The PDK used here is ASAP7 with modified .lib files: the timing, capacitance and power values were changed, while the .lef, .gds and wire RC files are unchanged. All results below are for the modified .lib, and differ from what the original PDK gives.

<file path="src/rtl/alu_pkg.sv">
// Shared ALU types: control codes, response-slot state and legality check.
package alu_pkg;

   typedef enum logic [2:0] {
      ADD = 3'b000,
      SUB = 3'b001,
      AND = 3'b010,
      OR  = 3'b011,
      SLT = 3'b101
   } alu_ctrl_e;

   typedef enum logic {
      SLOT_EMPTY = 1'b0,
      SLOT_FULL  = 1'b1
   } slot_e;

   // Codes 100, 110 and 111 are reserved and flagged as errors.
   function automatic logic is_legal_ctrl(input logic [2:0] ctrl);
      case (ctrl)
         ADD, SUB, AND, OR, SLT: return 1'b1;
         default:                return 1'b0;
      endcase
   endfunction

endpackage

</file>
<file path="src/rtl/alu_share_arbiter_if.sv">
// Request/response bundle between the issue logic and the shared-ALU arbiter.
interface alu_share_arbiter_if #(
   parameter int NREQ = 2,
   parameter int DW   = 32,
   parameter int CNTW = 16
);
   localparam int SRCW = $clog2(NREQ);

   logic [NREQ-1:0]    req_valid;
   logic [NREQ-1:0]    req_ready;
   logic [NREQ*DW-1:0] req_op1;
   logic [NREQ*DW-1:0] req_op2;
   logic [NREQ*3-1:0]  req_ctrl;
   logic               rsp_valid;
   logic               rsp_ready;
   logic [DW-1:0]      rsp_data;
   logic               rsp_eq;
   logic               rsp_err;
   logic [SRCW-1:0]    rsp_src;
   logic [CNTW-1:0]    op_count;

   // Issue side: drives requests, consumes responses.
   modport master (
      output req_valid, req_op1, req_op2, req_ctrl, rsp_ready,
      input  req_ready, rsp_valid, rsp_data, rsp_eq, rsp_err, rsp_src, op_count
   );

   // Arbiter side.
   modport slave (
      input  req_valid, req_op1, req_op2, req_ctrl, rsp_ready,
      output req_ready, rsp_valid, rsp_data, rsp_eq, rsp_err, rsp_src, op_count
   );

endinterface

</file>
<file path="src/rtl/alu_rr_picker.sv">
// Combinational round-robin picker: first set request at or after ptr, modulo NREQ.
module alu_rr_picker #(
   parameter int NREQ = 2,
   parameter int IW   = $clog2(NREQ)
) (
   input  logic            en,
   input  logic [NREQ-1:0] req,
   input  logic [IW-1:0]   ptr,
   output logic [NREQ-1:0] gnt,
   output logic [IW-1:0]   idx,
   output logic            any
);

   // Walk the rotation order from ptr; the first hit wins and blocks the rest.
   always_comb begin
      gnt = '0;
      idx = '0;
      any = 1'b0;
      if (en) begin
         for (int k = 0; k < NREQ; k++) begin
            for (int i = 0; i < NREQ; i++) begin
               if (!any && req[i] && (i == (int'(ptr) + k) % NREQ)) begin
                  gnt[i] = 1'b1;
                  idx    = IW'(i);
                  any    = 1'b1;
               end
            end
         end
      end
   end

endmodule

</file>
<file path="src/rtl/alu_share_arbiter.sv">
// Shares one ALU among NREQ requesters with round-robin grant and a
// single registered response slot (1-cycle latency, held under backpressure).
//
//   state      | meaning
//   SLOT_EMPTY | no response pending; any valid requester may issue
//   SLOT_FULL  | response on rsp_*; refill only in the cycle it drains
module alu_share_arbiter
   import alu_pkg::*;
#(
   parameter int NREQ = 2,
   parameter int DW   = 32,
   parameter int CNTW = 16
) (
   input  logic              clk,
   input  logic              rst_n,
   alu_share_arbiter_if.slave bus
);

   localparam int SRCW = $clog2(NREQ);

   slot_e            slot_q, slot_d;
   logic [DW-1:0]    rsp_data_q, rsp_data_d;
   logic             rsp_eq_q, rsp_eq_d;
   logic             rsp_err_q, rsp_err_d;
   logic [SRCW-1:0]  rsp_src_q, rsp_src_d;
   logic [SRCW-1:0]  rr_ptr_q, rr_ptr_d;
   logic [CNTW-1:0]  op_count_q, op_count_d;

   logic             can_issue;
   logic             issue;
   logic [NREQ-1:0]  gnt;
   logic [SRCW-1:0]  gnt_idx;
   logic [DW-1:0]    alu_a, alu_b, alu_res;
   logic [2:0]       alu_ctrl;
   logic             alu_eq, alu_err;

   // Gating with rst_n keeps req_ready low for the whole reset assertion.
   assign can_issue = rst_n && ((slot_q == SLOT_EMPTY) || bus.rsp_ready);

   alu_rr_picker #(.NREQ(NREQ), .IW(SRCW)) u_picker (
      .en  (can_issue),
      .req (bus.req_valid),
      .ptr (rr_ptr_q),
      .gnt (gnt),
      .idx (gnt_idx),
      .any (issue)
   );

   assign bus.req_ready = gnt;

   // Operand mux feeding the single shared ALU.
   always_comb begin
      alu_a    = '0;
      alu_b    = '0;
      alu_ctrl = '0;
      for (int i = 0; i < NREQ; i++) begin
         if (gnt[i]) begin
            alu_a    = bus.req_op1[i*DW +: DW];
            alu_b    = bus.req_op2[i*DW +: DW];
            alu_ctrl = bus.req_ctrl[i*3 +: 3];
         end
      end
   end

   // The ALU itself; illegal codes yield zero data with the error flag.
   always_comb begin
      case (alu_ctrl)
         ADD:     alu_res = alu_a + alu_b;
         SUB:     alu_res = alu_a - alu_b;
         AND:     alu_res = alu_a & alu_b;
         OR:      alu_res = alu_a | alu_b;
         SLT:     alu_res = {{(DW-1){1'b0}}, ($signed(alu_a) < $signed(alu_b))};
         default: alu_res = '0;
      endcase
      alu_eq  = (alu_a == alu_b);
      alu_err = !is_legal_ctrl(alu_ctrl);
   end

   // Next state: capture on issue, otherwise drain or hold.
   always_comb begin
      slot_d     = slot_q;
      rsp_data_d = rsp_data_q;
      rsp_eq_d   = rsp_eq_q;
      rsp_err_d  = rsp_err_q;
      rsp_src_d  = rsp_src_q;
      rr_ptr_d   = rr_ptr_q;
      op_count_d = op_count_q;
      if (issue) begin
         slot_d     = SLOT_FULL;
         rsp_data_d = alu_res;
         rsp_eq_d   = alu_eq;
         rsp_err_d  = alu_err;
         rsp_src_d  = gnt_idx;
         rr_ptr_d   = (int'(gnt_idx) == NREQ - 1) ? '0 : gnt_idx + SRCW'(1);
         op_count_d = op_count_q + CNTW'(1);
      end else if (slot_q == SLOT_FULL && bus.rsp_ready) begin
         slot_d = SLOT_EMPTY;
      end
   end

   // State registers.
   always_ff @(posedge clk or negedge rst_n) begin
      if (!rst_n) begin
         slot_q     <= SLOT_EMPTY;
         rsp_data_q <= '0;
         rsp_eq_q   <= 1'b0;
         rsp_err_q  <= 1'b0;
         rsp_src_q  <= '0;
         rr_ptr_q   <= '0;
         op_count_q <= '0;
      end else begin
         slot_q     <= slot_d;
         rsp_data_q <= rsp_data_d;
         rsp_eq_q   <= rsp_eq_d;
         rsp_err_q  <= rsp_err_d;
         rsp_src_q  <= rsp_src_d;
         rr_ptr_q   <= rr_ptr_d;
         op_count_q <= op_count_d;
      end
   end

   assign bus.rsp_valid = (slot_q == SLOT_FULL);
   assign bus.rsp_data  = rsp_data_q;
   assign bus.rsp_eq    = rsp_eq_q;
   assign bus.rsp_err   = rsp_err_q;
   assign bus.rsp_src   = rsp_src_q;
   assign bus.op_count  = op_count_q;

endmodule

</file>
<file path="src/flat_wrapper.sv">
// flat-port wrapper written by rule: the top's interface ports become plain ports
module alu_share_arbiter_flat import alu_pkg::*;
#(
   parameter int NREQ = 2,
   parameter int DW   = 32,
   parameter int CNTW = 16
)
  (clk, rst_n, bus_req_valid, bus_req_op1, bus_req_op2, bus_req_ctrl, bus_rsp_ready, bus_req_ready, bus_rsp_valid, bus_rsp_data, bus_rsp_eq, bus_rsp_err, bus_rsp_src, bus_op_count);
  alu_share_arbiter_if #(.NREQ(NREQ), .DW(DW), .CNTW(CNTW)) bus_i ();
  input  logic clk;
  input  logic rst_n;
  input wire logic [$bits(bus_i.req_valid)-1:0] bus_req_valid;
  input wire logic [$bits(bus_i.req_op1)-1:0] bus_req_op1;
  input wire logic [$bits(bus_i.req_op2)-1:0] bus_req_op2;
  input wire logic [$bits(bus_i.req_ctrl)-1:0] bus_req_ctrl;
  input wire logic [$bits(bus_i.rsp_ready)-1:0] bus_rsp_ready;
  output wire logic [$bits(bus_i.req_ready)-1:0] bus_req_ready;
  output wire logic [$bits(bus_i.rsp_valid)-1:0] bus_rsp_valid;
  output wire logic [$bits(bus_i.rsp_data)-1:0] bus_rsp_data;
  output wire logic [$bits(bus_i.rsp_eq)-1:0] bus_rsp_eq;
  output wire logic [$bits(bus_i.rsp_err)-1:0] bus_rsp_err;
  output wire logic [$bits(bus_i.rsp_src)-1:0] bus_rsp_src;
  output wire logic [$bits(bus_i.op_count)-1:0] bus_op_count;
  assign bus_i.req_valid = bus_req_valid;
  assign bus_i.req_op1 = bus_req_op1;
  assign bus_i.req_op2 = bus_req_op2;
  assign bus_i.req_ctrl = bus_req_ctrl;
  assign bus_i.rsp_ready = bus_rsp_ready;
  assign bus_req_ready = bus_i.req_ready;
  assign bus_rsp_valid = bus_i.rsp_valid;
  assign bus_rsp_data = bus_i.rsp_data;
  assign bus_rsp_eq = bus_i.rsp_eq;
  assign bus_rsp_err = bus_i.rsp_err;
  assign bus_rsp_src = bus_i.rsp_src;
  assign bus_op_count = bus_i.op_count;
  alu_share_arbiter #(.NREQ(NREQ), .DW(DW), .CNTW(CNTW)) u_core (.clk(clk), .rst_n(rst_n), .bus(bus_i));
endmodule
</file>
<file path="config.mk">
export PLATFORM = asap7
export DESIGN_NAME = alu_share_arbiter_flat
export DESIGN_NICKNAME = d
export VERILOG_FILES = /design/src/rtl/alu_pkg.sv /design/src/rtl/alu_share_arbiter_if.sv /design/src/rtl/alu_rr_picker.sv /design/src/rtl/alu_share_arbiter.sv /design/src/flat_wrapper.sv
export SDC_FILE = /design/constraint.sdc
export NUM_CORES = 1
export LEC_CHECK = 0
export BUFFER_PORTS_ARGS = -buffer_cell BUFx2_ASAP7_75t_R
export CORE_MARGIN = 1
export CORE_UTILIZATION = 54
export CORNER = TC
export CTS_CLUSTER_SIZE = 30
export DETAILED_ROUTE_END_ITERATION = 8
export PLACE_DENSITY = 0.8
export SLEW_MARGIN = 40
export SYNTH_ARGS = -nofsm -noshare
export SYNTH_HDL_FRONTEND = slang
export SYNTH_SLANG_ARGS = --single-unit
export TC_NLDM_LIB_FILES = /design/modified/asap7sc7p5t_AO_RVT_TT_nldm_211120.lib /design/modified/asap7sc7p5t_INVBUF_RVT_TT_nldm_220122.lib /design/modified/asap7sc7p5t_OA_RVT_TT_nldm_211120.lib /design/modified/asap7sc7p5t_SIMPLE_RVT_TT_nldm_211120.lib /design/modified/asap7sc7p5t_SEQ_RVT_TT_nldm_220123.lib
</file>
<file path="constraint.sdc">
# times in ps, capacitances in fF
create_clock -name clk -period 1000 [get_ports clk]
set_input_delay 200 -clock clk [delete_from_list [all_inputs] [get_ports clk]]
set_output_delay 200 -clock clk [all_outputs]
set_load 1 [all_outputs]
</file>
<file path="asap7_excerpts/config.mk">
# Some lines of asap7/config.mk
# The design's config.mk overrides what is set with ?=.
export DONT_USE_CELLS          = *x1p*_ASAP7* *xp*_ASAP7*
export DONT_USE_CELLS          += SDF* ICG*
export IO_PLACER_H             ?= M4
export IO_PLACER_V             ?= M5
export PLACE_DENSITY ?= 0.60
export MIN_ROUTING_LAYER       ?= M2
export MIN_CLK_ROUTING_LAYER   ?= M4
export MAX_ROUTING_LAYER       ?= M7
</file>
<file path="asap7_excerpts/tech.lef">
# Some lines of asap7/lef/asap7_tech_1x_201209.lef
LAYER M1
  TYPE ROUTING ;
  DIRECTION VERTICAL ;
  PITCH 0.036 ;
  WIDTH 0.018 ;
END M1
LAYER M2
  TYPE ROUTING ;
  DIRECTION HORIZONTAL ;
  WIDTH 0.018 ;
  PITCH 0.045 0.036 ;
END M2
LAYER M3
  TYPE ROUTING ;
  DIRECTION VERTICAL ;
  PITCH 0.036 ;
  WIDTH 0.018 ;
END M3
LAYER M4
  TYPE ROUTING ;
  DIRECTION HORIZONTAL ;
  PITCH 0.048 ;
  WIDTH 0.024 ;
END M4
LAYER M5
  TYPE ROUTING ;
  DIRECTION VERTICAL ;
  PITCH 0.048 ;
  WIDTH 0.024 ;
END M5
LAYER M6
  TYPE ROUTING ;
  DIRECTION HORIZONTAL ;
  PITCH 0.064 ;
  WIDTH 0.032 ;
END M6
LAYER M7
  TYPE ROUTING ;
  DIRECTION VERTICAL ;
  PITCH 0.064 ;
  WIDTH 0.032 ;
  TYPE ROUTING ;
  DIRECTION VERTICAL ;
END M7
# Some lines of asap7/lef/asap7sc7p5t_28_R_1x_220121a.lef
SITE asap7sc7p5t
  CLASS CORE ;
  SIZE 0.054 BY 0.270 ;
END asap7sc7p5t
</file>
<file path="asap7_excerpts/setRC.tcl">
# Some lines of asap7/setRC.tcl
# Resistance in kohm and capacitance in fF, per um of wire. Final timing uses extracted values instead.
set_layer_rc -layer M2 -resistance 4.62311E-02 -capacitance 1.84542E-01
set_layer_rc -layer M3 -resistance 3.63251E-02 -capacitance 1.53955E-01
set_layer_rc -layer M4 -resistance 2.03083E-02 -capacitance 1.89434E-01
set_layer_rc -layer M5 -resistance 1.93005E-02 -capacitance 1.71593E-01
set_layer_rc -layer M6 -resistance 1.18619E-02 -capacitance 1.76146E-01
set_layer_rc -layer M7 -resistance 1.25311E-02 -capacitance 1.47030E-01
set_wire_rc -signal -resistance 3.23151E-02 -capacitance 1.73323E-01
set_wire_rc -clock -resistance 5.13971E-02 -capacitance 1.44549E-01
</file>
<file path="asap7_excerpts/modified/cells.lib">
/* modified .lib: these are not the original PDK's values */
/* Excerpt of the modified library that the flow read. Cells: for some kinds of gate, the type with
   the most instances after synthesis (run 1). Some cells of the worst setup path after layout (run
   1) are included. Some of that path's arcs have their delay table, with only the index points near
   the path's slews and loads. Where several tables fit an arc's edges, the slowest sets its delay;
   tables that set no delay on this path are left out. Further tables are examples, with their first
   few index points only. All files have the units and conditions of the first. Everything else is
   left out. */
/* /design/modified/asap7sc7p5t_AO_RVT_TT_nldm_211120.lib (modified) */
library (asap7sc7p5t_AO_RVT_TT_nldm_211120) {
  delay_model : table_lookup;
  capacitive_load_unit (1,ff);
  leakage_power_unit : "1pW";
  time_unit : "1ps";
  voltage_unit : "1V";
  nom_voltage : 0.7;
  lu_table_template (delay_template_7x7_x1) {
    variable_1 : input_net_transition;
    variable_2 : total_output_net_capacitance;
  }
  cell (AO21x1_ASAP7_75t_R) {
    area : 0.08748;
    leakage_power () {
      value : 143.173;
    }
    pin (Y) {
      direction : output;
      function : "(A1 * A2) + (B)";
      max_capacitance : 46.08;
      timing () {
        related_pin : "B";
        timing_sense : positive_unate;
        timing_type : combinational;
        when : "(!A1 * A2)";
        cell_fall (delay_template_7x7_x1) {
          index_1 ("10, 20");
          index_2 ("1.44, 2.88");
          values ( \
            "39.1714, 47.3825", \
            "43.1318, 51.3564" \
          );
        }
      }
    }
    pin (A1) {
      direction : input;
      capacitance : 0.550465;
      rise_capacitance : 0.550465;
      fall_capacitance : 0.542004;
    }
    pin (A2) {
      direction : input;
      capacitance : 0.56432;
      rise_capacitance : 0.56432;
      fall_capacitance : 0.563914;
    }
    pin (B) {
      direction : input;
      capacitance : 0.56503;
      rise_capacitance : 0.558865;
      fall_capacitance : 0.56503;
    }
  }
}
/* /design/modified/asap7sc7p5t_INVBUF_RVT_TT_nldm_220122.lib (modified) */
library (asap7sc7p5t_INVBUF_RVT_TT_nldm_211120) {
  lu_table_template (delay_template_7x7_x1) {
    variable_1 : input_net_transition;
    variable_2 : total_output_net_capacitance;
  }
  cell (BUFx16f_ASAP7_75t_R) {
    area : 0.32076;
    pin (Y) {
      direction : output;
      function : "A";
      max_capacitance : 737.28;
      timing () {
        related_pin : "A";
        timing_sense : positive_unate;
        timing_type : combinational;
        cell_rise (delay_template_7x7_x1) {
          index_1 ("10, 20, 40, 80");
          index_2 ("23.04, 46.08");
          values ( \
            "42.107, 53.8717", \
            "48.0977, 59.6327", \
            "57.9201, 69.5332", \
            "71.6369, 83.3646" \
          );
        }
      }
    }
    pin (A) {
      direction : input;
      capacitance : 2.31845;
      rise_capacitance : 2.31812;
      fall_capacitance : 2.31845;
    }
  }
  cell (BUFx2_ASAP7_75t_R) {
    area : 0.0729;
    leakage_power () {
      value : 102.319;
    }
    pin (Y) {
      direction : output;
      function : "A";
      max_capacitance : 92.16;
    }
    pin (A) {
      direction : input;
      capacitance : 0.528936;
      rise_capacitance : 0.528936;
      fall_capacitance : 0.528888;
    }
  }
  cell (INVx1_ASAP7_75t_R) {
    area : 0.04374;
    leakage_power () {
      value : 57.8094;
    }
    pin (Y) {
      direction : output;
      function : "!A";
      max_capacitance : 46.08;
      timing () {
        related_pin : "A";
        timing_sense : negative_unate;
        timing_type : combinational;
        cell_rise (delay_template_7x7_x1) {
          index_1 ("5, 10");
          index_2 ("0.72, 1.44");
          values ( \
            "10.1535, 14.4666", \
            "12.7881, 17.0754" \
          );
        }
      }
    }
    pin (A) {
      direction : input;
      capacitance : 0.650924;
      rise_capacitance : 0.650924;
      fall_capacitance : 0.650629;
    }
  }
}
/* /design/modified/asap7sc7p5t_OA_RVT_TT_nldm_211120.lib (modified) */
library (asap7sc7p5t_OA_RVT_TT_nldm_211120) {
  lu_table_template (delay_template_7x7_x1) {
    variable_1 : input_net_transition;
    variable_2 : total_output_net_capacitance;
  }
  cell (OA21x2_ASAP7_75t_R) {
    area : 0.10206;
    leakage_power () {
      value : 192.048;
    }
    pin (Y) {
      direction : output;
      function : "(A1 * B) + (A2 * B)";
      max_capacitance : 92.16;
      timing () {
        related_pin : "A1";
        timing_sense : positive_unate;
        timing_type : combinational;
        cell_rise (delay_template_7x7_x1) {
          index_1 ("5, 10, 20");
          index_2 ("1.44, 2.88");
          values ( \
            "22.928, 26.9368", \
            "24.5812, 28.5873", \
            "28.1796, 32.1248" \
          );
        }
      }
    }
    pin (A1) {
      direction : input;
      capacitance : 0.571325;
      rise_capacitance : 0.563559;
      fall_capacitance : 0.571325;
    }
    pin (A2) {
      direction : input;
      capacitance : 0.602438;
      rise_capacitance : 0.601442;
      fall_capacitance : 0.602438;
    }
    pin (B) {
      direction : input;
      capacitance : 0.589834;
      rise_capacitance : 0.589834;
      fall_capacitance : 0.582064;
    }
  }
}
/* /design/modified/asap7sc7p5t_SIMPLE_RVT_TT_nldm_211120.lib (modified) */
library (asap7sc7p5t_SIMPLE_RVT_TT_nldm_211120) {
  lu_table_template (delay_template_7x7_x1) {
    variable_1 : input_net_transition;
    variable_2 : total_output_net_capacitance;
  }
  power_lut_template (power_template_7x7_x1) {
    variable_1 : input_transition_time;
    variable_2 : total_output_net_capacitance;
  }
  cell (AND2x2_ASAP7_75t_R) {
    area : 0.08748;
    leakage_power () {
      value : 113.837;
    }
    pin (Y) {
      direction : output;
      function : "(A * B)";
      max_capacitance : 92.16;
      timing () {
        related_pin : "A";
        timing_sense : positive_unate;
        timing_type : combinational;
        cell_fall (delay_template_7x7_x1) {
          index_1 ("10, 20, 40, 80");
          index_2 ("1.44, 2.88, 5.76");
          values ( \
            "36.9325, 42.4213, 51.3318", \
            "43.2133, 48.5036, 57.4745", \
            "54.5023, 59.9449, 69.004", \
            "71.4163, 77.2604, 86.7648" \
          );
        }
      }
      internal_power () {
        related_pin : "B";
        rise_power (power_template_7x7_x1) {
          index_1 ("5, 10");
          index_2 ("1.44, 2.88, 5.76");
          values ( \
            "0.309922, 0.323952, 0.33832", \
            "0.303936, 0.317812, 0.332509" \
          );
        }
      }
    }
    pin (A) {
      direction : input;
      capacitance : 0.584824;
      rise_capacitance : 0.584824;
      fall_capacitance : 0.568825;
    }
    pin (B) {
      direction : input;
      capacitance : 0.63685;
      rise_capacitance : 0.63649;
      fall_capacitance : 0.63685;
    }
  }
  cell (MAJx2_ASAP7_75t_R) {
    area : 0.13122;
    leakage_power () {
      value : 143.548;
    }
    pin (Y) {
      direction : output;
      function : "(A * B) + (A * C) + (B * C)";
      max_capacitance : 92.16;
      timing () {
        related_pin : "A";
        timing_sense : positive_unate;
        timing_type : combinational;
        cell_rise (delay_template_7x7_x1) {
          index_1 ("5, 10, 20");
          index_2 ("1.44, 2.88, 5.76");
          values ( \
            "30.5291, 35.9464, 45.1445", \
            "32.6073, 38.0138, 47.2115", \
            "37.1643, 42.5496, 51.7462" \
          );
        }
      }
    }
    pin (A) {
      direction : input;
      capacitance : 0.478094;
      rise_capacitance : 0.477803;
      fall_capacitance : 0.478094;
    }
    pin (B) {
      direction : input;
      capacitance : 0.902168;
      rise_capacitance : 0.895016;
      fall_capacitance : 0.902168;
    }
    pin (C) {
      direction : input;
      capacitance : 0.767208;
      rise_capacitance : 0.767208;
      fall_capacitance : 0.766542;
    }
  }
  cell (NAND2x1_ASAP7_75t_R) {
    area : 0.08748;
    leakage_power () {
      value : 88.4984;
    }
    pin (Y) {
      direction : output;
      function : "(!A) + (!B)";
      max_capacitance : 46.08;
      internal_power () {
        related_pin : "B";
        rise_power (power_template_7x7_x1) {
          index_1 ("5, 10, 20");
          index_2 ("0.72, 1.44");
          values ( \
            "0.228796, 0.237897", \
            "0.219795, 0.226926", \
            "0.210891, 0.216316" \
          );
        }
      }
    }
    pin (A) {
      direction : input;
      capacitance : 1.20802;
      rise_capacitance : 1.20802;
      fall_capacitance : 1.16384;
    }
    pin (B) {
      direction : input;
      capacitance : 1.2082;
      rise_capacitance : 1.20639;
      fall_capacitance : 1.2082;
    }
  }
  cell (NAND2x2_ASAP7_75t_R) {
    area : 0.1458;
    pin (Y) {
      direction : output;
      function : "(!A) + (!B)";
      max_capacitance : 92.16;
      timing () {
        related_pin : "A";
        timing_sense : negative_unate;
        timing_type : combinational;
        cell_rise (delay_template_7x7_x1) {
          index_1 ("80, 160, 320");
          index_2 ("1.44, 2.88");
          values ( \
            "28.3249, 33.9877", \
            "39.4179, 46.9707", \
            "55.7896, 65.8088" \
          );
        }
      }
    }
    pin (A) {
      direction : input;
      capacitance : 2.3449;
      rise_capacitance : 2.3449;
      fall_capacitance : 2.254;
    }
    pin (B) {
      direction : input;
      capacitance : 2.48821;
      rise_capacitance : 2.48653;
      fall_capacitance : 2.48821;
    }
  }
  cell (NOR2x1_ASAP7_75t_R) {
    area : 0.08748;
    leakage_power () {
      value : 59.0852;
    }
    pin (Y) {
      direction : output;
      function : "(!A * !B)";
      max_capacitance : 46.08;
      timing () {
        related_pin : "A";
        timing_sense : negative_unate;
        timing_type : combinational;
        cell_rise (delay_template_7x7_x1) {
          index_1 ("5, 10");
          index_2 ("0.72, 1.44");
          values ( \
            "11.0154, 14.3454", \
            "12.8, 16.1562" \
          );
        }
      }
    }
    pin (A) {
      direction : input;
      capacitance : 1.20163;
      rise_capacitance : 1.15649;
      fall_capacitance : 1.20163;
    }
    pin (B) {
      direction : input;
      capacitance : 1.22062;
      rise_capacitance : 1.22062;
      fall_capacitance : 1.21765;
    }
  }
  cell (OR3x1_ASAP7_75t_R) {
    area : 0.08748;
    pin (Y) {
      direction : output;
      function : "(A) + (B) + (C)";
      max_capacitance : 46.08;
      timing () {
        related_pin : "C";
        timing_sense : positive_unate;
        timing_type : combinational;
        cell_fall (delay_template_7x7_x1) {
          index_1 ("10, 20, 40");
          index_2 ("0.72, 1.44");
          values ( \
            "35.4703, 39.8584", \
            "38.0183, 42.4002", \
            "42.5175, 46.9427" \
          );
        }
      }
    }
    pin (A) {
      direction : input;
      capacitance : 0.508698;
      rise_capacitance : 0.508698;
      fall_capacitance : 0.506894;
    }
    pin (B) {
      direction : input;
      capacitance : 0.475633;
      rise_capacitance : 0.465899;
      fall_capacitance : 0.475633;
    }
    pin (C) {
      direction : input;
      capacitance : 0.475879;
      rise_capacitance : 0.465237;
      fall_capacitance : 0.475879;
    }
  }
  cell (OR4x1_ASAP7_75t_R) {
    area : 0.10206;
    leakage_power () {
      value : 78.1677;
    }
    pin (Y) {
      direction : output;
      function : "(A) + (B) + (C) + (D)";
      max_capacitance : 46.08;
    }
    pin (A) {
      direction : input;
      capacitance : 0.51271;
      rise_capacitance : 0.51271;
      fall_capacitance : 0.509548;
    }
    pin (B) {
      direction : input;
      capacitance : 0.474595;
      rise_capacitance : 0.465324;
      fall_capacitance : 0.474595;
    }
    pin (C) {
      direction : input;
      capacitance : 0.471088;
      rise_capacitance : 0.461845;
      fall_capacitance : 0.471088;
    }
    pin (D) {
      direction : input;
      capacitance : 0.48782;
      rise_capacitance : 0.477121;
      fall_capacitance : 0.48782;
    }
  }
  cell (TIEHIx1_ASAP7_75t_R) {
    area : 0.04374;
    leakage_power () {
      value : 0.876833;
    }
    pin (H) {
      direction : output;
      function : "1";
    }
  }
  cell (XNOR2x2_ASAP7_75t_R) {
    area : 0.16038;
    leakage_power () {
      value : 184.499;
    }
    pin (Y) {
      direction : output;
      function : "(A * B) + (!A * !B)";
      max_capacitance : 92.16;
      timing () {
        related_pin : "A";
        timing_sense : positive_unate;
        timing_type : combinational;
        when : "B";
        cell_rise (delay_template_7x7_x1) {
          index_1 ("5, 10");
          index_2 ("1.44, 2.88");
          values ( \
            "24.1316, 28.2042", \
            "25.404, 29.476" \
          );
        }
      }
    }
    pin (A) {
      direction : input;
      capacitance : 0.855936;
      rise_capacitance : 0.852186;
      fall_capacitance : 0.855936;
    }
    pin (B) {
      direction : input;
      capacitance : 0.827506;
      rise_capacitance : 0.827506;
      fall_capacitance : 0.735478;
    }
  }
}
/* /design/modified/asap7sc7p5t_SEQ_RVT_TT_nldm_220123.lib (modified) */
library (asap7sc7p5t_SEQ_RVT_TT_nldm_220123) {
  lu_table_template (delay_template_7x7) {
    variable_1 : input_net_transition;
    variable_2 : total_output_net_capacitance;
  }
  power_lut_template (passive_power_template_7x1) {
    variable_1 : input_transition_time;
  }
  cell (DFFASRHQNx1_ASAP7_75t_R) {
    area : 0.37908;
    leakage_power () {
      value : 181.79;
    }
    pin (QN) {
      direction : output;
      function : "IQN";
      max_capacitance : 46.08;
      timing () {
        related_pin : "CLK";
        timing_sense : non_unate;
        timing_type : rising_edge;
        cell_fall (delay_template_7x7) {
          index_1 ("40, 80");
          index_2 ("11.52, 23.04");
          values ( \
            "161.656, 217.06", \
            "173.422, 228.84" \
          );
        }
      }
    }
    pin (CLK) {
      direction : input;
      capacitance : 0.430496;
      rise_capacitance : 0.430496;
      fall_capacitance : 0.428819;
      internal_power () {
        when : "(!D * !RESETN * !SETN * !QN)";
        rise_power (passive_power_template_7x1) {
          index_1 ("5, 10");
          values ( \
            "0.312406, 0.309006" \
          );
        }
      }
    }
    pin (D) {
      direction : input;
      capacitance : 0.522361;
      rise_capacitance : 0.522361;
      fall_capacitance : 0.519642;
    }
    pin (RESETN) {
      direction : input;
      capacitance : 0.688005;
      rise_capacitance : 0.688005;
      fall_capacitance : 0.685711;
    }
    pin (SETN) {
      direction : input;
      capacitance : 1.00389;
      rise_capacitance : 1.00183;
      fall_capacitance : 1.00389;
    }
    ff (IQN,IQNN) {
      clear : "!SETN";
      clocked_on : "CLK";
      next_state : "!D";
      preset : "!RESETN";
    }
  }
}
</file>
(results with the modified .lib)
# ---- Cells and area after synthesis (run 1), for the excerpt's cell types
# cell count area_um2
set synth_cell_usage {}
lappend synth_cell_usage {AND2x2 181 15.834}
lappend synth_cell_usage {INVx1 151 6.605}
lappend synth_cell_usage {NAND2x1 131 11.460}
lappend synth_cell_usage {AO21x1 108 9.448}
lappend synth_cell_usage {MAJx2 73 9.579}
lappend synth_cell_usage {OR4x1 58 5.919}
lappend synth_cell_usage {BUFx2 55 4.010}
lappend synth_cell_usage {DFFASRHQNx1 53 20.091}
lappend synth_cell_usage {XNOR2x2 43 6.896}
lappend synth_cell_usage {NOR2x1 42 3.674}
lappend synth_cell_usage {OA21x2 39 3.980}
lappend synth_cell_usage {OR3x1 18 1.575}
lappend synth_cell_usage {NAND2x2 1 0.146}
lappend synth_cell_usage {TIEHIx1 1 0.044}
lappend synth_cell_usage {{other types (35)} 518 71.559}
lappend synth_cell_usage {total 1472 170.819}

# ---- Cell delays on the worst setup path of the routed design (run 1)
# Loads are pin plus wire capacitance. Wire resistance can move a delay away from a plain table lookup.
dict set report layout_launch {
  path_type {reg2reg}
  launch_clk_at_ps 108.6
}
# cell pins edges wire_delay_in_ps input_transition_ps load_fF arc_delay_ps
set layout_arcs {}
lappend layout_arcs {DFFASRHQNx1 {CLK -> QN} {rise -> fall} 0.0 52.9 12.57 167.2}
lappend layout_arcs {NAND2x2 {A -> Y} {fall -> rise} 6.0 152.6 2.14 42.0}
lappend layout_arcs {AND3x2 {C -> Y} {rise -> rise} 0.2 42.3 4.76 73.8}
lappend layout_arcs {BUFx6f {A -> Y} {rise -> rise} 0.6 51.2 8.58 53.1}
lappend layout_arcs {BUFx16f {A -> Y} {rise -> rise} 0.2 31.5 27.88 54.7}
lappend layout_arcs {BUFx16f {A -> Y} {rise -> rise} 4.6 44.6 29.22 60.1}
lappend layout_arcs {BUFx3 {A -> Y} {rise -> rise} 5.7 48.5 8.99 65.2}
lappend layout_arcs {AOI22x1 {A1 -> Y} {rise -> fall} 0.7 54.7 2.08 32.4}
lappend layout_arcs {BUFx3 {A -> Y} {fall -> fall} 0.2 70.9 3.61 65.4}
lappend layout_arcs {AND2x2 {A -> Y} {fall -> fall} 0.6 26.1 2.60 50.8}
lappend layout_arcs {AO21x1 {A1 -> Y} {fall -> fall} 0.3 24.1 1.43 44.5}
lappend layout_arcs {AO221x1 {C -> Y} {fall -> fall} 0.1 23.3 0.75 52.9}
lappend layout_arcs {AO21x1 {B -> Y} {fall -> fall} 0.1 19.6 2.13 46.8}
lappend layout_arcs {OR3x1 {C -> Y} {fall -> fall} 0.2 30.5 0.80 40.9}
lappend layout_arcs {AND4x1 {B -> Y} {fall -> fall} 0.1 17.5 1.22 35.8}
lappend layout_arcs {AOI22x1 {B2 -> Y} {fall -> rise} 0.1 20.4 0.86 25.8}
dict set report layout_path_end {
  arrival_time_ps 1039.7
  required_ps 1083.6
  setup_slack_ps 43.9
}

(results with the modified .lib)
==> metrics.txt, run 1 <==
outcome finished, final reports clean; post-route minimum period around 960 ps; RSZ-0062 raised after global routing no; root buf cell BUFx4; worst path bufs/invs 5; Leakage Power around 150 nW; Final Max Tran Viols 0; internal power between 0.2 and 0.3 mW; first-pass GRT wire length ~7.3 mm; CTS clk-pin slew, worst paths roughly 53 ps; MaxCap Viol Count 0; pin count of the biggest net entering global routing 74; Die ar. just under 400 um2; Pwr Density around 2400 mW/mm2; Hold Crit Class register to register; post-cts hold buffer count 0; R2R Path End u_core.bus.rsp_data[25]; Final Hold Fails 0; DP HPWL just over 4 mm; top post-synthesis cells by area DFFASRHQNx1 12%, AND2x2 9.3%, NAND2x1 6.7%, AO22x1 5.7%, MAJx2 5.6%; Starting Density 0.550; PortBufs between 150 and 200; # resized after CTS 0; Setup crit start kind register; drt first pass iters 4; Post-Synthesis Cell Area about 170 um2; setup TNS 0 ps; Logic pwr share 0.702; crit-path max cell delay ~170 ps; clk_skew 9.12 ps; core area about 310 um2; register bit total from synthesis 53; routed length on M2 approximately 1.7 mm; Overall Global Routing Usage 0.145; drt first-iter violations roughly 380; Net Sw Frac 0.405; worst-path fanout max 36; Placement Cell Area roughly 190 um2; worst-skew pair later-pin latency 109 ps; Clock Power Share 0.086; Crit Reg-Reg Startpoint u_core.rr_ptr_q; post-route cell area just under 200 um2; arrival time at the worst endpoint 1040 ps; TritonCTS clock tree done; Max Freq 1050 MHz; Antenna Cells 0; Worst Hold Endpoint u_core.bus.rsp_err; hold_sp u_core.bus.rsp_err; Final Cycle Share 0.956; Distinct cells, synth 49; top-area cell type share of the netlist area 0.118; hold depth 1; ys flop type DFFASRHQNx1; Layout Cells excl Fill about 1.9k; area leader, netlist DFFASRHQNx1; Crit path max-delay family buffers and inverters; CTS buffer count 5; R2R setup slack between 40 and 50 ps; Via density 8.62; final setup fails 0; M4 wire length about 850 um; critical path type register to register; # DRC 0; Layout Utilization 0.624; final wirelength around 4.9 mm; vias in the first global route approximately 14k; part of the power in registers 0.212; Clock Path Buffers 2; Vias 16.0k; wire per inst 2.62 um; slowest CP cell DFFASRHQNx1; Worst EP required between 1000 and 1500 ps; slew of the pin with the lowest slew margin 184 ps; number of synthesis warnings 1; Routed Antenna Nets 0; Setup Buffers After CTS 0; switching pwr ~0.19 mW; Reg2Reg Depth 15; synthesized area per cell between 0.1 and 0.15 um2; die width about 20 um; gpl congestion ~0.66; layout cell share with drive strength beyond 1 0.462; GRT Residual Overflow 0; fin nets 1869; CTS H-tree depth 2; Rel. slew slack 0.426; sequential share of the synthesized area 0.118; area growth from synthesis to layout 13.6%; Worst IR Drop VDD 0.00103 V; routed wl M3 approximately 2.2 mm; CP cell instances NAND2x2 -> AND3x2 -> BUFx6f -> BUFx16f -> BUFx16f -> BUFx3 -> AOI22x1 -> BUFx3 -> AND2x2 -> AO21x1 -> AO221x1 -> AO21x1 -> OR3x1 -> AND4x1 -> AOI22x1; placed insts roughly 1.8k; nature of the critical path endpoint register; clock sink total 53; ys async rst share 1.00; # IOs between 150 and 200; Rows 65; Synth Instances 1472; Vert. Die Dim between 15 and 20 um
==> state kept, by name, indices dropped and copies added (netlist names) <==
signal,flops
u_core.bus.rsp_data,32
u_core.bus.op_count,16
u_core.bus.rsp_eq,1
u_core.bus.rsp_err,1
u_core.bus.rsp_src,1
u_core.bus.rsp_valid,1
u_core.rr_ptr_q,1
==> worst register-to-register path: stages, from the launching register on <==
cell         delay [ps]
DFFASRHQNx1         167
NAND2x2              48
AND3x2               74
BUFx6f               54
BUFx16f              55
BUFx16f              65
BUFx3                71
AOI22x1              33
BUFx3                66
AND2x2               51
AO21x1               45
AO221x1              53
AO21x1               47
OR3x1                41
AND4x1               36
AOI22x1              26
==> layout make-up <==
class / instances / area, um2
fillers: 1729 / 117
tie cells: 53 / 2.32
flip-flops and latches: 53 / 20.1
multi-input cells: 1170 / 136
repair buffers: 292 / 24.2
inverters: 153 / 6.75
well taps: 130 / 3.79
clock buffers: 6 / 0.831
clock inverters: 2 / 0.160
==> worst max-delay path by stage <==
stage	startpoint	end	cells past startpoint
final	u_core.rr_ptr_q	u_core.bus.rsp_data[25]	15
after global routing	u_core.rr_ptr_q	u_core.bus.rsp_data[25]	15
after CTS	u_core.rr_ptr_q	u_core.bus.rsp_data[30]	14
after detailed placement	bus_req_valid[0]	u_core.bus.rsp_data[25]	14
after global placement	bus_req_valid[0]	u_core.bus.rsp_data[25]	14
after floorplan	bus_req_valid[1]	u_core.bus.rsp_data[28]	20
==> metal layers <==
metal / part of all wire / track usage / vias up
M1: - / - / 5861
M2: 0.35 / 0.357 / 8492
M3: 0.45 / 0.277 / 1506
M4: 0.17 / 0.0453 / 156
M5: 0.029 / 0.0259 / 2
M6: 0.00041 / 0 / 0
M7: 0 / 0 / -
==> cells in the mapped netlist, types with 8 or more instances <==
cell	count
AND2x2	181
INVx1	151
NAND2x1	131
AO21x1	108
AO22x1	74
MAJx2	73
OR4x1	58
BUFx2	55
DFFASRHQNx1	53
XNOR2x2	43
NOR2x1	42
AO211x2	40
AOI22x1	40
OA21x2	39
OA211x2	38
AND3x1	33
AND4x1	30
BUFx3	29
AO221x1	26
OR2x2	26
OAI21x1	22
AOI21x1	21
OR3x1	18
OAI22x1	17
AOI211x1	16
AO222x2	14
AO32x1	14
AO31x2	11
OA31x2	9
AOI221x1	8
==> logic make-up after synthesis <==
group,Yosys count,share of synthesized area
compound gates,514,0.407
other cells,1,0.000256
xor+xnor,47,0.0443
flops,53,0.118
simple gates,534,0.286
fa+ha+maj,75,0.0585
buf+inv,248,0.0864
==> cells in the final DEF (no fill, tap or decap), drive strengths merged, types with 16 or more instances in the layout <==
cell type and n:
AO211 40, TIEHI 53, AO221 26, AOI22 40, OR4 58, AND4 30
OR3 18, NOR2 42, DFFASRHQN 53, AO22 79, OA21 39, AOI21 21
BUF 298, XNOR2 45, AOI211 16, OAI22 17, NAND2 132, OAI21 22
OA211 38, INV 155, AND3 33, AND2 182, OR2 26, MAJ 73
AO21 110
==> stage by stage <==
step | worst slack, ps | power (mW) | hold WS, ps
floorplan | 0.687 | 0.350 | 78.1
global placement | 4.80 | 0.417 | 81.9
detailed placement | -5.76 | 0.420 | 82.6
CTS | 72.7 | 0.459 | 80.7
global route | 30.6 | 0.476 | 84.1
finish | 43.9 | 0.462 | 81.7
==> power groups by stage <==
stage                     logic, mW  clock network, mW  registers (mW)
after floorplan               0.252                  0          0.0983
after global placement        0.317                  0           0.100
after detailed placement      0.320                  0           0.100
after CTS                     0.320             0.0407          0.0979
after global routing          0.335             0.0423          0.0988
final                         0.325             0.0398          0.0978
Power figures use the tool's default switching activity.
==> inputs of run 2 (changes only) <==
- CELL_PAD_IN_SITES_DETAIL_PLACEMENT: default -> 1
- CELL_PAD_IN_SITES_GLOBAL_PLACEMENT: default -> 2
- CORE_UTILIZATION: 54 -> 34
- PLACE_DENSITY: 0.8 -> default
- PLACE_DENSITY_LB_ADDON: default -> 0.1
- TNS_END_PERCENT: default -> 5
(results with the modified .lib)
==> metrics.txt, run 2 (synthesized netlist as in run 1, its figures left out) <==
worst-path fanout max 37; GRT Residual Overflow 0; vias in the first global route between 10k and 15k; outcome finished, final reports clean; clk_skew ~4.4 ps; register area roughly 20 um2; root buf cell BUFx8; Crit path max-delay family compound AO/OA/AOI/OAI gates; Starting Density 0.345; post-cts hold buffer count 0; Leakage Power approximately 150 nW; drt first-iter violations 326; Final Max Tran Viols 0; MaxCap Viol Count 0; DP HPWL 5.19 mm; gpl congestion ~0.63; fin nets about 1.9k; Overall Global Routing Usage 0.121; Via density approximately 8.4; worst-skew pair later-pin latency 91 ps; most common cell after layout, fill and taps aside BUFx2; Multi-input gate area between 100 and 150 um2; arrival time at the worst endpoint ~1000 ps; CTS clk-pin slew, worst paths between 30 and 40 ps; worst path bufs/invs 4; CTS H-tree depth 2; # resized after CTS 0; Final Hold Fails 0; CTS buffer count 5; CP cell instances BUFx4f -> BUFx3 -> INVx3 -> BUFx6f -> AO211x2 -> AO22x1 -> AO22x1 -> AND4x1 -> AND3x1 -> AND2x2 -> AO221x1 -> AO21x1 -> AO21x1 -> OA31x2; Final Cycle Share 0.938; Layout Cells excl Fill approximately 1.9k; area growth from synthesis to layout 16.1%; Pwr Density 2480 mW/mm2; Hold Crit Class register to register; pin count of the biggest net entering global routing 66; placed insts 1895; Vert. Die Dim 24.4 um; PortBufs between 150 and 200; Rows between 80 and 90; WHS around 83 ps; Vias ~16k; post-route minimum period approximately 940 ps; setup TNS 0 ps; Die ar. 596 um2; core area slightly below 500 um2; Largest register FFs 32; first-pass GRT wire length between 8 and 9 mm; Worst EP required ~1100 ps; wire per inst roughly 3.2 um; Setup Buffers After CTS 0; Layout Utilization 0.401; slew of the pin with the lowest slew margin roughly 170 ps; clock sink total between 50 and 60; Rel. slew slack 0.468; # DRC 0; commonest cells after routing, fill and taps aside 189 x BUFx2, 181 x AND2x2, 151 x INVx1, 131 x NAND2x1, 108 x AO21x1; drt first pass iters 4; slowest CP cell AO22x1; TritonCTS clock tree done; final wirelength between 6 and 7 mm; final setup fails 0; Routed Antenna Nets 0; Worst IR Drop VDD ~0.0011 V; crit-path max cell delay roughly 97 ps; Max Freq between 1000 and 1500 MHz; Setup crit start kind register; Antenna Cells 0; critical path type register to register; die width approximately 24 um; nature of the critical path endpoint register; Clock Path Buffers 2; RSZ-0062 raised after global routing no; # IOs slightly below 200; layout cell share with drive strength beyond 1 0.467; number of fill cells between 3k and 4k
[run 2: cell count changes in the layout (fill, tap and decap cells not counted), sizes merged]
cell	delta
CKINVDC	+1
INV	-2
BUF	+18
[run 2: per-stage QoR]
| stage | area [um2] | power, mW | worst slack (ps) |
|---|---|---|---|
| 3_5_place_dp | 195 | 0.432 | 16.0 |
| 3_3_place_gp | 194 | 0.429 | 26.8 |
| 5_1_grt | 198 | 0.509 | 42.3 |
| 4_1_cts | 197 | 0.490 | 78.9 |
| 6_report | 198 | 0.492 | 62.0 |
| 2_1_floorplan | 173 | 0.350 | 0.687 |
[run 2: final timing paths]
path	start	end	slack, ps	depth (start not counted)
min reg2reg	u_core.bus.rsp_err	u_core.bus.rsp_err	83	1
max in group asynchronous	rst_n	u_core.bus.rsp_data[0]	737	3
min	u_core.bus.rsp_err	u_core.bus.rsp_err	83	1
min in group asynchronous	rst_n	u_core.bus.rsp_data[17]	86	1
max reg2reg	u_core.rr_ptr_q	u_core.bus.rsp_data[29]	62	14
max	u_core.rr_ptr_q	u_core.bus.rsp_data[29]	62	14
[run 2: layout make-up]
type                    count  share of cell area
clock buffers               7             0.00765
clock inverters             1             0.00162
inverters                 153              0.0340
multi-input cells        1170               0.686
flip-flops and latches     53               0.101
well taps                 164              0.0241
tie cells                  53              0.0117
repair buffers            309               0.134
[run 2: power by group]
part	leakage (nW)	internal [mW]	switching, mW	total (mW)
sequential	5.87	0.0864	0.0107	0.0971
combinational	145	0.172	0.163	0.336
clock	1.82	0.0354	0.0232	0.0587
[run 2: per-layer routing]
layer  track usage  vias up  wire (um)
M6               0        0          0
M7               0        -          0
M5          0.0172        0        118
M2           0.327     9200       2810
M1               -     5894          -
M4          0.0285       98        580
M3           0.220      918       2660
[run 2: worst reg2reg max path: stages (launching register included)]
cell and delay [ps]:
DFFASRHQNx1 92, BUFx4f 54, BUFx3 60, INVx3 19
BUFx6f 75, AO211x2 99, AO22x1 53, AO22x1 98
AND4x1 87, AND3x1 64, AND2x2 45, AO221x1 63
AO21x1 45, AO21x1 32, OA31x2 33
==> inputs of run 3 (changes only) <==
- ABC_AREA: default -> 1
- CORE_UTILIZATION: 34 -> 33
- SLEW_MARGIN: 40 -> 20
(results with the modified .lib)
==> metrics.txt, run 3 <==
first-pass GRT wire length 7.59 mm; Synth top cells by count 369 x NAND2x1, 272 x INVx1, 247 x OAI21x1; setup TNS 0 ps; # IOs 193; register bit total from synthesis 53; top-area cell type share of the netlist area 0.200; Distinct cells, synth 37; Hold Crit Class register to register; RSZ-0062 raised after global routing no; Overall Global Routing Usage 0.108; Rows 81; CTS buffer count 5; outcome finished, final reports clean; Setup WS post-layout ~140 ps; sequential share of the synthesized area 0.125; Final Hold Fails 0; # resized after CTS 0; Setup crit start kind register; Worst Hold Endpoint u_core.bus.rsp_data[3]; Die ar. 581 um2; R2R setup slack 145 ps; final setup fails 0; # DRC 0; Pwr Density approximately 3000 mW/mm2; Final Max Tran Viols 0; worst-skew pair later-pin latency between 90 and 100 ps; CTS clk-pin slew, worst paths 40 ps; R2R Path End u_core.bus.rsp_data[2]; Vert. Die Dim roughly 24 um; GRT Residual Overflow 0; Synth Instances ~1.5k; nature of the critical path endpoint register; ys flop type DFFASRHQNx1; dpl ws 42.8 ps; critical path type register to register; arrival time at the worst endpoint approximately 930 ps; drt first pass iters 3; area growth from synthesis to layout 12.8%; Worst IR Drop VDD about 0.0019 V; PortBufs 192; Antenna Cells 0; pin count of the biggest net entering global routing 33; post-route cell area about 180 um2; Largest register FFs 32; CTS H-tree depth 2; post-route minimum period 855 ps; post-cts hold buffer count 0; fin nets between 1.5k and 2k; number of synthesis warnings 1; Setup Buffers After CTS 0; ys async rst share 1.00; Vias 13.3k; TritonCTS clock tree done; number of fill cells around 3.3k; Via density 6.87; Crit Reg-Reg Startpoint u_core.bus.rsp_valid; wire per inst about 2.7 um; slew of the pin with the lowest slew margin approximately 230 ps; drt first-iter violations roughly 120; worst-path fanout max 19; Routed Antenna Nets 0; clock sink total 53; gpl congestion between 0.6 and 0.7; Reg2Reg Depth 10; core area between 400 and 500 um2; Placement Cell Area between 150 and 200 um2; hold depth 1; hold_sp u_core.bus.rsp_data[3]; clk_skew about 9.7 ps; final wirelength 5.26 mm; most frequent cell after synthesis NAND2x1; synthesized area per cell 0.105 um2; top post-synthesis cells by area NAND2x1 20%, OAI21x1 18%, DFFASRHQNx1 12%, NOR2x1 9.5%, INVx1 7.4%; area leader, netlist NAND2x1; Layout Cells excl Fill about 1.9k; most common cell after layout, fill and taps aside NAND2x1; placed insts between 1.5k and 2k; Worst EP required between 1000 and 1500 ps; root buf cell BUFx8; Leakage Power ~130 nW; Max Freq 1170 MHz; layout cell share with drive strength beyond 1 0.225; Starting Density 0.335; Post-Synthesis Cell Area ~160 um2; commonest cells after routing, fill and taps aside 369 x NAND2x1, 271 x INVx1, 247 x OAI21x1, 191 x BUFx2, 175 x NOR2x1; MaxCap Viol Count 0; Rel. slew slack 0.272; die width between 20 and 25 um; Final Cycle Share 0.855; DP HPWL 4.66 mm; Clock Path Buffers 2; vias in the first global route between 10k and 15k
==> run 3: cell count changes in the layout (fill, tap and decap cells not counted), moves of 80 or more <==
cell     previous run  this run
BUFx3              95        15
OAI21x1            22       247
NAND2x1           131       369
NOR2x1             42       175
INVx1             151       271
AND2x2            181         6
==> run 3: how the worst max path moves through the flow <==
stage / startpoint / end / slack (ps)
3_5_place_dp: bus_rsp_ready / u_core.bus.rsp_data[2] / 43
6_report: u_core.bus.rsp_valid / u_core.bus.rsp_data[2] / 145
4_1_cts: u_core.bus.rsp_valid / u_core.bus.rsp_data[2] / 147
5_1_grt: u_core.bus.rsp_valid / u_core.bus.rsp_data[2] / 118
2_1_floorplan: bus_rsp_ready / u_core.bus.rsp_data[20] / 139
3_3_place_gp: bus_rsp_ready / u_core.bus.rsp_data[2] / 46
==> run 3: kinds of logic (layout without fill, tap and decap cells) <==
| family | after synthesis | in the layout | synth area share |
|---|---|---|---|
| other | 1 | 53 | 0.000271 |
| AOI/OAI and AO/OA | 410 | 410 | 0.292 |
| xor gates and xnor gates | 97 | 97 | 0.0965 |
| and+or+nand+nor | 649 | 649 | 0.379 |
| adders and majority gates | 3 | 3 | 0.00335 |
| DFF | 53 | 53 | 0.125 |
| buffers and inverters | 329 | 513 | 0.104 |
==> run 3: worst max-delay path: stages, from the launching register on <==
cell and delay, ps:
DFFASRHQNx1 127, OAI21x1 86, NOR2x2 93, AOI22x1 92, INVx2 35, NOR2x1 31, NAND2x1 62, INVx2 157
AND3x1 89, OR3x1 24, OA21x2 23
==> run 3: final cells by class <==
| type | count | area [um2] | share of cell area |
|---|---|---|---|
| Inverter | 296 | 13.4 | 0.0737 |
| Tie cell | 53 | 2.32 | 0.0127 |
| Tap cell | 162 | 4.72 | 0.0260 |
| Timing Repair Buffer | 209 | 15.7 | 0.0862 |
| Clock buffer | 6 | 1.20 | 0.00657 |
| Sequential cell | 53 | 20.1 | 0.110 |
| Clock inverter | 2 | 0.204 | 0.00112 |
| Multi-Input combinational cell | 1159 | 124 | 0.683 |
==> run 3: power by group <==
part | leakage (nW) | switching [mW] | internal [mW]
clock network | 1.57 | 0.0258 | 0.0287
registers | 5.95 | 0.0130 | 0.0934
logic | 122 | 0.233 | 0.150
total | 129 | 0.272 | 0.272
==> run 3: metal layers <==
metal  up-vias  global-route usage  wire length, um
M1        5229                   -                -
M2        7423               0.281             2440
M3         600               0.200             2300
M4          78              0.0308              399
M5           2              0.0184              122
M6           0                   0                0
M7           -                   0                0
==> run 3: through the flow <==
step	utilization	hold slack, ps	power, mW
finish	0.377	76.0	0.544
global route	0.377	80.9	0.568
CTS	0.377	77.5	0.548
detailed placement	0.375	79.9	0.494
global placement	0.375	79.1	0.492
floorplan	-	76.8	0.418
